==> src/rtl/vga_scan_pkg.sv <==
// Shared VGA 640x480@60 timing defaults and helpers.
// Totals must stay at or below 1024 so they fit the 10-bit counters.
package vga_scan_pkg;

  localparam int CW = 10;

  localparam int CLK_DIV_DEF  = 2;
  localparam int H_SYNC_DEF   = 96;
  localparam int H_BP_DEF     = 48;
  localparam int H_ACTIVE_DEF = 640;
  localparam int H_FP_DEF     = 16;
  localparam int V_SYNC_DEF   = 2;
  localparam int V_BP_DEF     = 33;
  localparam int V_ACTIVE_DEF = 480;
  localparam int V_FP_DEF     = 10;

  localparam int H_TOTAL_DEF =
    H_SYNC_DEF + H_BP_DEF + H_ACTIVE_DEF + H_FP_DEF;
  localparam int V_TOTAL_DEF =
    V_SYNC_DEF + V_BP_DEF + V_ACTIVE_DEF + V_FP_DEF;
  localparam int H_ACT_START_DEF = H_SYNC_DEF + H_BP_DEF;
  localparam int V_ACT_START_DEF = V_SYNC_DEF + V_BP_DEF;

  // Half-open window test: lo <= c < hi.
  function automatic logic in_win(
    input logic [CW-1:0] c,
    input logic [CW-1:0] lo,
    input logic [CW-1:0] hi
  );
    return (c >= lo) && (c < hi);
  endfunction

endpackage

==> src/rtl/vga_scan_pix_div.sv <==
// Pixel-clock divider: one-sysclk pix_ce strobe every CLK_DIV cycles.
// pix_ce is registered so it reads 0 while reset is held.
module vga_pix_div
  import vga_scan_pkg::*;
#(
  parameter int CLK_DIV = CLK_DIV_DEF
) (
  input  logic sysclk,
  input  logic rst_n,
  output logic pix_ce
);

  localparam int DW = (CLK_DIV > 1) ? $clog2(CLK_DIV) : 1;
  localparam logic [DW-1:0] DMAX = DW'(CLK_DIV - 1);

  logic [DW-1:0] div_cnt_q;
  logic [DW-1:0] div_cnt_d;
  logic          pix_ce_q;
  logic          pix_ce_d;

  always_comb begin
    div_cnt_d = div_cnt_q + 1'b1;
    if (div_cnt_q == DMAX) begin
      div_cnt_d = '0;
    end
    pix_ce_d = (div_cnt_d == DMAX);
  end

  always_ff @(posedge sysclk or negedge rst_n) begin
    if (!rst_n) begin
      div_cnt_q <= '0;
      pix_ce_q  <= 1'b0;
    end else begin
      div_cnt_q <= div_cnt_d;
      pix_ce_q  <= pix_ce_d;
    end
  end

  assign pix_ce = pix_ce_q;

endmodule

==> src/rtl/vga_scan.sv <==
// Raster timing generator and registered video output stage.
// hsync, vsync and vga_rgb show the pixel at display_addr one tick late.
module vga_scan
  import vga_scan_pkg::*;
#(
  parameter int CLK_DIV  = CLK_DIV_DEF,
  parameter int H_SYNC   = H_SYNC_DEF,
  parameter int H_BP     = H_BP_DEF,
  parameter int H_ACTIVE = H_ACTIVE_DEF,
  parameter int H_FP     = H_FP_DEF,
  parameter int V_SYNC   = V_SYNC_DEF,
  parameter int V_BP     = V_BP_DEF,
  parameter int V_ACTIVE = V_ACTIVE_DEF,
  parameter int V_FP     = V_FP_DEF
) (
  input  logic        sysclk,
  input  logic        rst_n,
  input  logic [2:0]  display_data,
  output logic [19:0] display_addr,
  output logic        hsync,
  output logic        vsync,
  output logic [2:0]  vga_rgb,
  output logic        pix_ce,
  output logic        frame_start
);

  localparam int H_TOTAL = H_SYNC + H_BP + H_ACTIVE + H_FP;
  localparam int V_TOTAL = V_SYNC + V_BP + V_ACTIVE + V_FP;

  localparam logic [CW-1:0] H_MAX   = CW'(H_TOTAL - 1);
  localparam logic [CW-1:0] V_MAX   = CW'(V_TOTAL - 1);
  localparam logic [CW-1:0] H_SW    = CW'(H_SYNC);
  localparam logic [CW-1:0] V_SW    = CW'(V_SYNC);
  localparam logic [CW-1:0] H_ACT_S = CW'(H_SYNC + H_BP);
  localparam logic [CW-1:0] H_ACT_E = CW'(H_SYNC + H_BP + H_ACTIVE);
  localparam logic [CW-1:0] V_ACT_S = CW'(V_SYNC + V_BP);
  localparam logic [CW-1:0] V_ACT_E = CW'(V_SYNC + V_BP + V_ACTIVE);

  logic [CW-1:0] h_cnt_q;
  logic [CW-1:0] h_cnt_d;
  logic [CW-1:0] v_cnt_q;
  logic [CW-1:0] v_cnt_d;
  logic [2:0]    rgb_q;
  logic [2:0]    rgb_d;
  logic          hs_q;
  logic          hs_d;
  logic          vs_q;
  logic          vs_d;
  logic          fs_q;
  logic          fs_d;
  logic          act;

  vga_pix_div #(
    .CLK_DIV (CLK_DIV)
  ) u_div (
    .sysclk (sysclk),
    .rst_n  (rst_n),
    .pix_ce (pix_ce)
  );

  assign act = in_win(h_cnt_q, H_ACT_S, H_ACT_E)
            && in_win(v_cnt_q, V_ACT_S, V_ACT_E);

  always_comb begin
    h_cnt_d = h_cnt_q;
    v_cnt_d = v_cnt_q;
    rgb_d   = rgb_q;
    hs_d    = hs_q;
    vs_d    = vs_q;
    fs_d    = 1'b0;
    if (pix_ce) begin
      if (h_cnt_q == H_MAX) begin
        h_cnt_d = '0;
        if (v_cnt_q == V_MAX) begin
          v_cnt_d = '0;
        end else begin
          v_cnt_d = v_cnt_q + 10'd1;
        end
      end else begin
        h_cnt_d = h_cnt_q + 10'd1;
      end
      // Output stage samples the pixel currently addressed.
      rgb_d = act ? display_data : 3'b000;
      hs_d  = ~(h_cnt_q < H_SW);
      vs_d  = ~(v_cnt_q < V_SW);
      fs_d  = (h_cnt_q == '0) && (v_cnt_q == '0);
    end
  end

  always_ff @(posedge sysclk or negedge rst_n) begin
    if (!rst_n) begin
      h_cnt_q <= '0;
      v_cnt_q <= '0;
      rgb_q   <= 3'b000;
      hs_q    <= 1'b1;
      vs_q    <= 1'b1;
      fs_q    <= 1'b0;
    end else begin
      h_cnt_q <= h_cnt_d;
      v_cnt_q <= v_cnt_d;
      rgb_q   <= rgb_d;
      hs_q    <= hs_d;
      vs_q    <= vs_d;
      fs_q    <= fs_d;
    end
  end

  assign display_addr = {h_cnt_q, v_cnt_q};
  assign hsync        = hs_q;
  assign vsync        = vs_q;
  assign vga_rgb      = rgb_q;
  assign frame_start  = fs_q;

endmodule

==> config.mk <==
export PLATFORM = ihp-sg13g2
export DESIGN_NAME = vga_scan
export DESIGN_NICKNAME = d
export VERILOG_FILES = /design/src/rtl/vga_scan_pkg.sv /design/src/rtl/vga_scan_pix_div.sv /design/src/rtl/vga_scan.sv
export SDC_FILE = /design/constraint.sdc
export NUM_CORES = 1
export LEC_CHECK = 0
export ABC_AREA = 1
export ABC_CLOCK_PERIOD_IN_PS = 1250
export BUFFER_PORTS_ARGS = -buffer_cell sg13g2_buf_4
export CAP_MARGIN = 20
export CORE_MARGIN = 24
export CORE_UTILIZATION = 54
export CTS_CLUSTER_DIAMETER = 50
export DETAILED_ROUTE_END_ITERATION = 8
export GPL_TIMING_DRIVEN = 0
export MAX_ROUTING_LAYER = Metal4
export PLACE_DENSITY_LB_ADDON = 0.2
export SLEW_MARGIN = 5
export SYNTH_ARGS = -nofsm -noshare
export SYNTH_HDL_FRONTEND = slang
export SYNTH_SLANG_ARGS = --single-unit
==> constraint.sdc <==
create_clock -name sysclk -period 1.25 [get_ports sysclk]
set_input_delay 0.1875 -clock sysclk [delete_from_list [all_inputs] [get_ports sysclk]]
set_output_delay 0.1875 -clock sysclk [all_outputs]
set_load 0.02 [all_outputs]
Yosys cells after proc, flatten, opt, wreduce, memory -nomap -nowiden
Index checks and enable logic that the tools add are counted.
- bits in registers: 27
- input port bits: 5
- $add $sub $neg: 3
- order comparisons: 6
- eq/ne operators: 2
- multiplexer cells: 5
- bitwise gates (word level): 2
- reductions and logical operators: 7
- operators by type and width (operator ; number):
    adder 10 x 1 -> 10 bit (second input constant) ; 2
    equality test 10 bit (second input constant) ; 2
    logical NOT 10 bit ; 2
    less-than comparator 10 bit (second input constant) ; 2
    two-way mux 10 bit ; 2
    >= comparator 10 x 6 -> 1 bit (second input constant) ; 1
    >= comparator 10 x 8 -> 1 bit (second input constant) ; 1
    less-than comparator 10 x 2 -> 1 bit (second input constant) ; 1
    less-than comparator 10 x 7 -> 1 bit (second input constant) ; 1
    logical AND 1 bit ; 4
    two-way mux 3 bit ; 1
    two-way mux 1 bit ; 2
    inverter 1 bit ; 2
    AND reduction 2 bit ; 1
    adder 1 bit (second input constant) ; 1

Longest topological paths before layout
Gate-level depths: netlist of the first run.
- depth after elaboration: 4
- mapped depth: 9
- mapped depth without buffers: 8

Modules after synthesis
A second synthesis of the first run with hierarchy kept.
- cell total of the unflattened synthesis: 161
- area, all modules: 2487.5 um^2
- by module, submodules not included (module ; instances ; cells an instance ; area an instance (um^2) ; seq. area each (um^2)):
    vga_scan ; 1 ; 159 ; 2431.3 ; 1273.7
    vga_pix_div ; 1 ; 2 ; 56.2 ; 49.0

Worst setup path before layout of the first run
OpenSTA, ideal clock, no wires.
- kind: reg2reg
- from: reg u_div.pix_ce_q (netlist: u_div.pix_ce)
- to: reg v_cnt_q[8]
- library setup time: 0.126 ns
- arrival: 0.933 ns
- required time: 1.124 ns
- setup slack: 0.191 ns
- stages on the path, launching flop included: 9
- path buffers: 2
- cell sequence: dfrbpq_1 -> buf_8 -> nand2_2 -> nor2_2 -> nand3_1 -> nor2b_2 -> buf_8 -> nand3_1 -> xnor2_1
- word-level cells in the longest chain between the ends: 1
- RTL lines (item ; line ; source):
    start, declared ; vga_scan_pix_div.sv:18 ; logic pix_ce_q;
    start signal, assigned ; vga_scan_pix_div.sv:35 ; pix_ce_q <= pix_ce_d;
    AND reduction 2 bit (no line) ; -- ;
    end signal, assigned ; vga_scan.sv:100 ; v_cnt_q <= v_cnt_d;
    end, declared ; vga_scan.sv:41 ; logic [CW-1:0] v_cnt_q;
Every way passes these cells.
A chain may end at the register's enable or synchronous reset.

==> results of run 1 <==
synth_stat cells, types with 2 or more instances:
master	count	share of area, %
nand2_1	31	9.0
nand3_1	15	5.4
nor2_1	21	6.1
a21oi_1	4	1.4
dfrbpq_1	27	53
nor3_1	7	2.5
nand4_1	4	1.7
inv_1	20	4.3
xor2_1	2	1.2
buf_8	2	1.9
o21ai_1	4	1.4
nor2b_1	5	1.8
xnor2_1	9	5.2
nor4_1	4	1.7
through the flow:
stage / instances / hold slack (ps)
after detailed placement: 201 / 289
final: 214 / 212
after global routing: 214 / 196
after global placement: 194 / 287
after floorplan: 163 / 285
after CTS: 210 / 204
critical path, cell delays in order (launching register included):
cell and delay, ps:
dfrbpq_2 230, buf_8 90, nand2_2 50, nor2_2 80
buf_1 90, buf_1 70, nand2_1 90, nor2b_2 100
buf_2 110, nand2_1 70, xnor2_1 100
worst paths after layout:
check,startpoint,endpoint,depth (start not counted)
setup / recovery,u_div.pix_ce$_DFF_PN0_,h_cnt_q[6]$_DFFE_PN0P_,10
hold / removal,display_data[2],vga_rgb[2]$_DFFE_PN0P_,5
setup reg to reg,u_div.pix_ce$_DFF_PN0_,h_cnt_q[6]$_DFFE_PN0P_,10
hold reg to reg,vga_rgb[0]$_DFFE_PN0P_,vga_rgb[0]$_DFFE_PN0P_,2
max in group asynchronous,rst_n,h_cnt_q[0]$_DFFE_PN0P_,3
min in group asynchronous,rst_n,h_cnt_q[7]$_DFFE_PN0P_,3
repair_timing:
| item | 4_1_cts | 5_1_grt |
|---|---|---|
| hold endpoints to repair | 0 | 0 |
| setup endpoints to repair | 12 | 14 |
| resized for setup | 6 | 7 |
| pin swaps | 1 | 3 |
| setup buffers | 3 | 5 |
cell type report:
| class | instances | share of cell area, % |
|---|---|---|
| inverters | 21 | 3.68 |
| clock buffers | 5 | 1.44 |
| flip-flops and latches | 27 | 41.9 |
| clock inverters | 1 | 0.172 |
| repair buffers | 46 | 18.8 |
| multi-input cells | 113 | 33.2 |
| plain buffers | 1 | 0.747 |
cells by family (layout without fill, tap and decap cells):
family | count (synthesis) | count (layout) | synth area share [%]
and+or+nand+nor | 94 | 94 | 31.4
DFF | 27 | 27 | 52.8
buffers and inverters | 23 | 74 | 6.52
xor gates and xnor gates | 11 | 11 | 6.37
AOI/OAI and AO/OA | 8 | 8 | 2.90
state kept, by name (all words and copies together) (netlist names):
| register | count |
|---|---|
| h_cnt_q | 10 |
| v_cnt_q | 10 |
| vga_rgb | 3 |
| frame_start | 1 |
| hsync | 1 |
| u_div.pix_ce | 1 |
| vsync | 1 |
power by group through the flow:
stage	registers, mW	logic (mW)	clock network [mW]
2_1_floorplan	1.16	0.00217	0
3_3_place_gp	1.16	0.0192	0
3_5_place_dp	1.16	0.0241	0
4_1_cts	1.13	0.0241	0.257
5_1_grt	1.13	0.0263	0.290
6_report	1.14	0.0239	0.248
metal layers:
layer / part of all wire, % / wire length (um) / global-route usage, % / vias up
Metal2: 55 / 2780 / 14.0 / 526
Metal1: - / - / - / 648
Metal3: 40 / 2000 / 7.90 / 39
Metal5: 0 / 0 / - / -
Metal4: 4.9 / 244 / 0.274 / 0
==> impl_metrics.py, run 1 <==
metrics = {
    "drt": {
        "vias": 1213,
        "finalWirelength_um": 5020,
        "via_per_inst": 5.67,
        "drtPass1Iterations": 4,
        "ant_nets": 0,
        "drt_iter0_drc": 119,
        "drc": 0,
        "wl_per_cell_um": 23.4,
    },
    "final_layout": {
        "final_net_count": 220,
        "postLayoutCellArea_mm2": 0.00316,
        "multi_input_area_mm2": 0.00105,
        "nFillCells": 205,
        "area_growth_pct": 26.1,
        "antenna_cells": 0,
        "final_cell_mix": "nand2_1, buf_4, dfrbpq_1",
        "drive_above_1_share_pct": 23.8,
        "final_core_util_pct": 72.6,
        "seq_area_mm2": 0.00132,
    },
    "critical_path": {
        "critical_path_class": "flop to flop",
        "rrSetupSlack_ps": 70,
        "critPathLaunchType": "flop",
        "crit_path_end_kind": "flop",
        "cp.required_ps": 1340,
        "cp_max_fo": 8,
        "crit_arrival_ps": 1280,
    },
    "sta": {
        "worst_pin_slew_ps": 258,
        "hold_viol_final": 0,
        "fin_setup_tns_ps": 0,
        "max_freq_mhz": 844,
        "finalSetupViolations": 0,
        "fanout_violations": 0,
        "relSlewSlack_pct": 89.7,
        "fin_ws_ps": 65.3,
        "fin_crit_ps": 1180,
        "fin_skew_ps": 8.74,
        "drv_slew": 0,
        "period_share_pct": 94.8,
    },
    "logic_synthesis": {
        "synthCells": 163,
        "syn-num-nets": 168,
        "yosys_most_used_dff": "dfrbpq_1",
        "synth_warnings": 1,
        "synth_cell_types": 22,
        "synth.cell_area_mm2": 0.00251,
        "ys_seq_elements": 27,
        "syn_area_per_cell_um2": 15.4,
        "yosysSeqAreaShare_pct": 52.8,
    },
    "power_and_ir_drop": {
        "p_sw_mw": 0.179,
        "internal_power_mw": 1.23,
        "vdd_ir_drop_max_mv": 6.80,
        "cellPowerDensity_mw_per_mm2": 445,
        "pwr-share-seq_pct": 80.7,
        "pwr-share-comb_pct": 1.7,
        "finalPower_mw": 1.41,
        "clkPwrFrac_pct": 17.6,
        "p_sw_share_pct": 12.8,
        "p_leak_nw": 95.4,
    },
    "clock_network": {
        "hold_buffers": 0,
        "cts_made_buffers": 5,
        "root_buffer": "buf_2",
        "cts_tree": "built",
        "cts.clk_slew.worst_paths_ps": 70,
        "clk_latency_ps": 210,
        "cts.htree.levels": 2,
        "cts_buffer_depth": 2,
        "cts.sinks": 27,
    },
    "die": {
        "die_h_um": 116,
        "core-area_mm2": 0.00435,
        "ios": 32,
        "die_width_um": 116,
        "die_area_mm2": 0.0135,
        "tap_cells": 0,
        "num_rows": 17,
        "start_util_pct": 57.6,
    },
    "grt": {
        "grt_use_total_pct": 7.45,
        "gr-total-overflow": 0,
        "grt_pass1_vias": 1183,
        "grt_first_pass_wirelength_um": 7980,
        "grt_max_degree": 9,
        "antenna_found_initial": 0,
    },
    "run_status": {
        "status": "finished, final reports clean",
    },
    "place": {
        "dp.final_hpwl_um": 3960,
        "post-place-ws_ps": -233,
        "place_congestion": 0.621,
        "port_buffers": 31,
        "placed_area_mm2": 0.00301,
    },
    "min_path": {
        "hp-class": "input pin to flop",
    },
    "run": {
        "maxCapViolations": 0,
    },
}
Note: power is estimated with default switching activity, not from simulation.
==> run 2: changes to the inputs <==
--- a/config.mk
+++ b/config.mk
@@ -16,6 +16,7 @@
 export GPL_TIMING_DRIVEN = 0
 export MAX_ROUTING_LAYER = Metal4
 export PLACE_DENSITY_LB_ADDON = 0.2
+export REMOVE_ABC_BUFFERS = 1
 export SLEW_MARGIN = 5
 export SYNTH_ARGS = -nofsm -noshare
 export SYNTH_HDL_FRONTEND = slang
==> run 2 against run 1 <==
  * Die area stayed put
  * Critical path depth down 1
  * Non-clock buffer count fell by 6
  * Clock skew is 0.81 ps lower
  * Via count fell by 2.7%
  * Count of clock-buffer cells in the layout stayed put
  * Power increased by 0.23%
  * Sequential share of layout area rose by 1.2 points
  * Setup slack better by 48 ps
  * Critical endpoint is now v_cnt_q[4]$_DFFE_PN0P_
  * Highest routed layer unchanged
==> impl_metrics.py, run 2 (synthesis results as in run 1) <==
metrics = {
    "run_status": {
        "status": "finished, final reports clean",
    },
    "sta": {
        "hold_viol_final": 0,
        "fanout_violations": 0,
        "relSlewSlack_pct": 89.7,
        "max_freq_mhz": 880,
        "whs_ps": 208,
        "finalSetupViolations": 0,
        "worst_pin_slew_ps": 259,
        "fin_crit_ps": 1140,
        "period_share_pct": 91.0,
        "drv_slew": 0,
        "fin_skew_ps": 7.94,
        "fin_ws_ps": 113,
        "rsz0062_at_grt": "no",
    },
    "drt": {
        "drc": 0,
        "drtPass1Iterations": 4,
        "ant_nets": 0,
        "finalWirelength_um": 4780,
        "via_per_inst": 5.67,
        "drt_iter0_drc": 117,
        "wl_per_cell_um": 23.0,
        "vias": 1180,
    },
    "critical_path": {
        "cp_max_fo": 8,
        "startpoint": "u_div.pix_ce$_DFF_PN0_",
        "critPathLaunchType": "flop",
        "crit_arrival_ps": 1220,
        "rr_startpoint": "u_div.pix_ce$_DFF_PN0_",
        "cp-endpoint": "v_cnt_q[4]$_DFFE_PN0P_",
        "crit_path_end_kind": "flop",
        "critical_path_class": "flop to flop",
        "r2r-end": "v_cnt_q[4]$_DFFE_PN0P_",
        "cp.required_ps": 1330,
        "rrSetupSlack_ps": 110,
        "r2r_cells": 9,
    },
    "final_layout": {
        "postLayoutCellArea_mm2": 0.00308,
        "drive_above_1_share_pct": 22.1,
        "finalNonFillerCells": 208,
        "final_cell_mix": "nand2_1, buf_4, dfrbpq_1",
        "area_growth_pct": 23.0,
        "final_net_count": 214,
        "antenna_cells": 0,
    },
    "die": {
        "die_h_um": 116,
        "die_area_mm2": 0.0135,
        "core-area_mm2": 0.00435,
        "tap_cells": 0,
        "ios": 32,
        "start_util_pct": 57.6,
        "num_rows": 17,
        "die_width_um": 116,
    },
    "run": {
        "maxCapViolations": 0,
    },
    "grt": {
        "grt_pass1_vias": 1214,
        "grt_max_degree": 9,
        "gr-total-overflow": 0,
        "grt_use_total_pct": 7.12,
        "grt_first_pass_wirelength_um": 7790,
        "antenna_found_initial": 0,
    },
    "clock_network": {
        "cts.clk_slew.worst_paths_ps": 70,
        "cts_buffer_depth": 2,
        "hold_buffers": 0,
        "cts.htree.levels": 2,
        "root_buffer": "buf_2",
        "cts.sinks": 27,
        "clk_latency_ps": 210,
        "cts_tree": "built",
        "cts_made_buffers": 5,
    },
    "place": {
        "place_congestion": 0.613,
        "port_buffers": 31,
        "dp.final_hpwl_um": 3790,
        "place_inst": 199,
        "placed_area_mm2": 0.00296,
        "post-place-ws_ps": -238,
    },
    "power_and_ir_drop": {
        "vdd_ir_drop_max_mv": 5.42,
        "cellPowerDensity_mw_per_mm2": 458,
        "p_sw_share_pct": 13.0,
        "pwr-share-seq_pct": 80.5,
        "p_leak_nw": 100,
        "pwr-share-comb_pct": 1.7,
        "p_sw_mw": 0.183,
        "clkPwrFrac_pct": 17.9,
        "finalPower_mw": 1.41,
        "internal_power_mw": 1.23,
    },
    "min_path": {
        "hp-class": "input pin to flop",
        "holdPathStages": 5,
    },
}
run 2: cell types whose count changed in the layout (fill, tap and decap cells not counted), sizes merged:
| cell | before | now |
|---|---|---|
| buf | 52 | 46 |
run 2: power groups by stage:
| stage | sequential [mW] | combinational [mW] | clock [mW] |
|---|---|---|---|
| CTS | 1.13 | 0.0234 | 0.263 |
| floorplan | 1.16 | 0.00216 | 0 |
| global route | 1.13 | 0.0256 | 0.292 |
| detailed placement | 1.16 | 0.0233 | 0 |
| finish | 1.14 | 0.0233 | 0.252 |
| global placement | 1.16 | 0.0195 | 0 |
run 2: layout make-up:
class | instances | area [um2]
clock buffer | 5 | 45.4
clock inverter | 1 | 5.44
fill | 206 | 1270
inverter | 21 | 116
multi-input combinational | 113 | 1030
sequential | 27 | 1330
timing repair buffer | 41 | 555
run 2: through the flow:
stage	util, %	TNS, ps
after floorplan	-	0
after global placement	66.9	-76.6
after detailed placement	68.0	-1500
after CTS	69.8	0
after global routing	70.8	0
final	70.8	0
run 2: per-layer routing:
metal   up-vias  GRT usage, %  wire [um]
Metal5        -             -          0
Metal4        0         0.239        142
Metal3       21          7.59       2020
Metal2      524          13.4       2620
Metal1      635             -          -
run 2: repair_timing:
action	in CTS	in global routing
setup endpoints to repair	9	9
resized for setup	5	5
setup buffers	1	2
pin swaps	0	1
run 2: worst min-delay path by stage:
stage	startpoint	end	slack, ps
2_1_floorplan	rst_n	frame_start$_DFF_PN0_	280
3_3_place_gp	vga_rgb[0]$_DFFE_PN0P_	vga_rgb[0]$_DFFE_PN0P_	280
3_5_place_dp	vga_rgb[1]$_DFFE_PN0P_	vga_rgb[1]$_DFFE_PN0P_	290
4_1_cts	display_data[0]	vga_rgb[0]$_DFFE_PN0P_	200
5_1_grt	display_data[0]	vga_rgb[0]$_DFFE_PN0P_	200
6_report	display_data[2]	vga_rgb[2]$_DFFE_PN0P_	210
run 2: critical path, stage by stage, from the launching register on:
cell	delay (ps)
dfrbpq_2	220
buf_8	90
nand2_2	50
nor2_2	80
nand3_1	110
nor2b_2	100
buf_8	110
inv_2	60
nor2b_1	100
xnor2_1	110
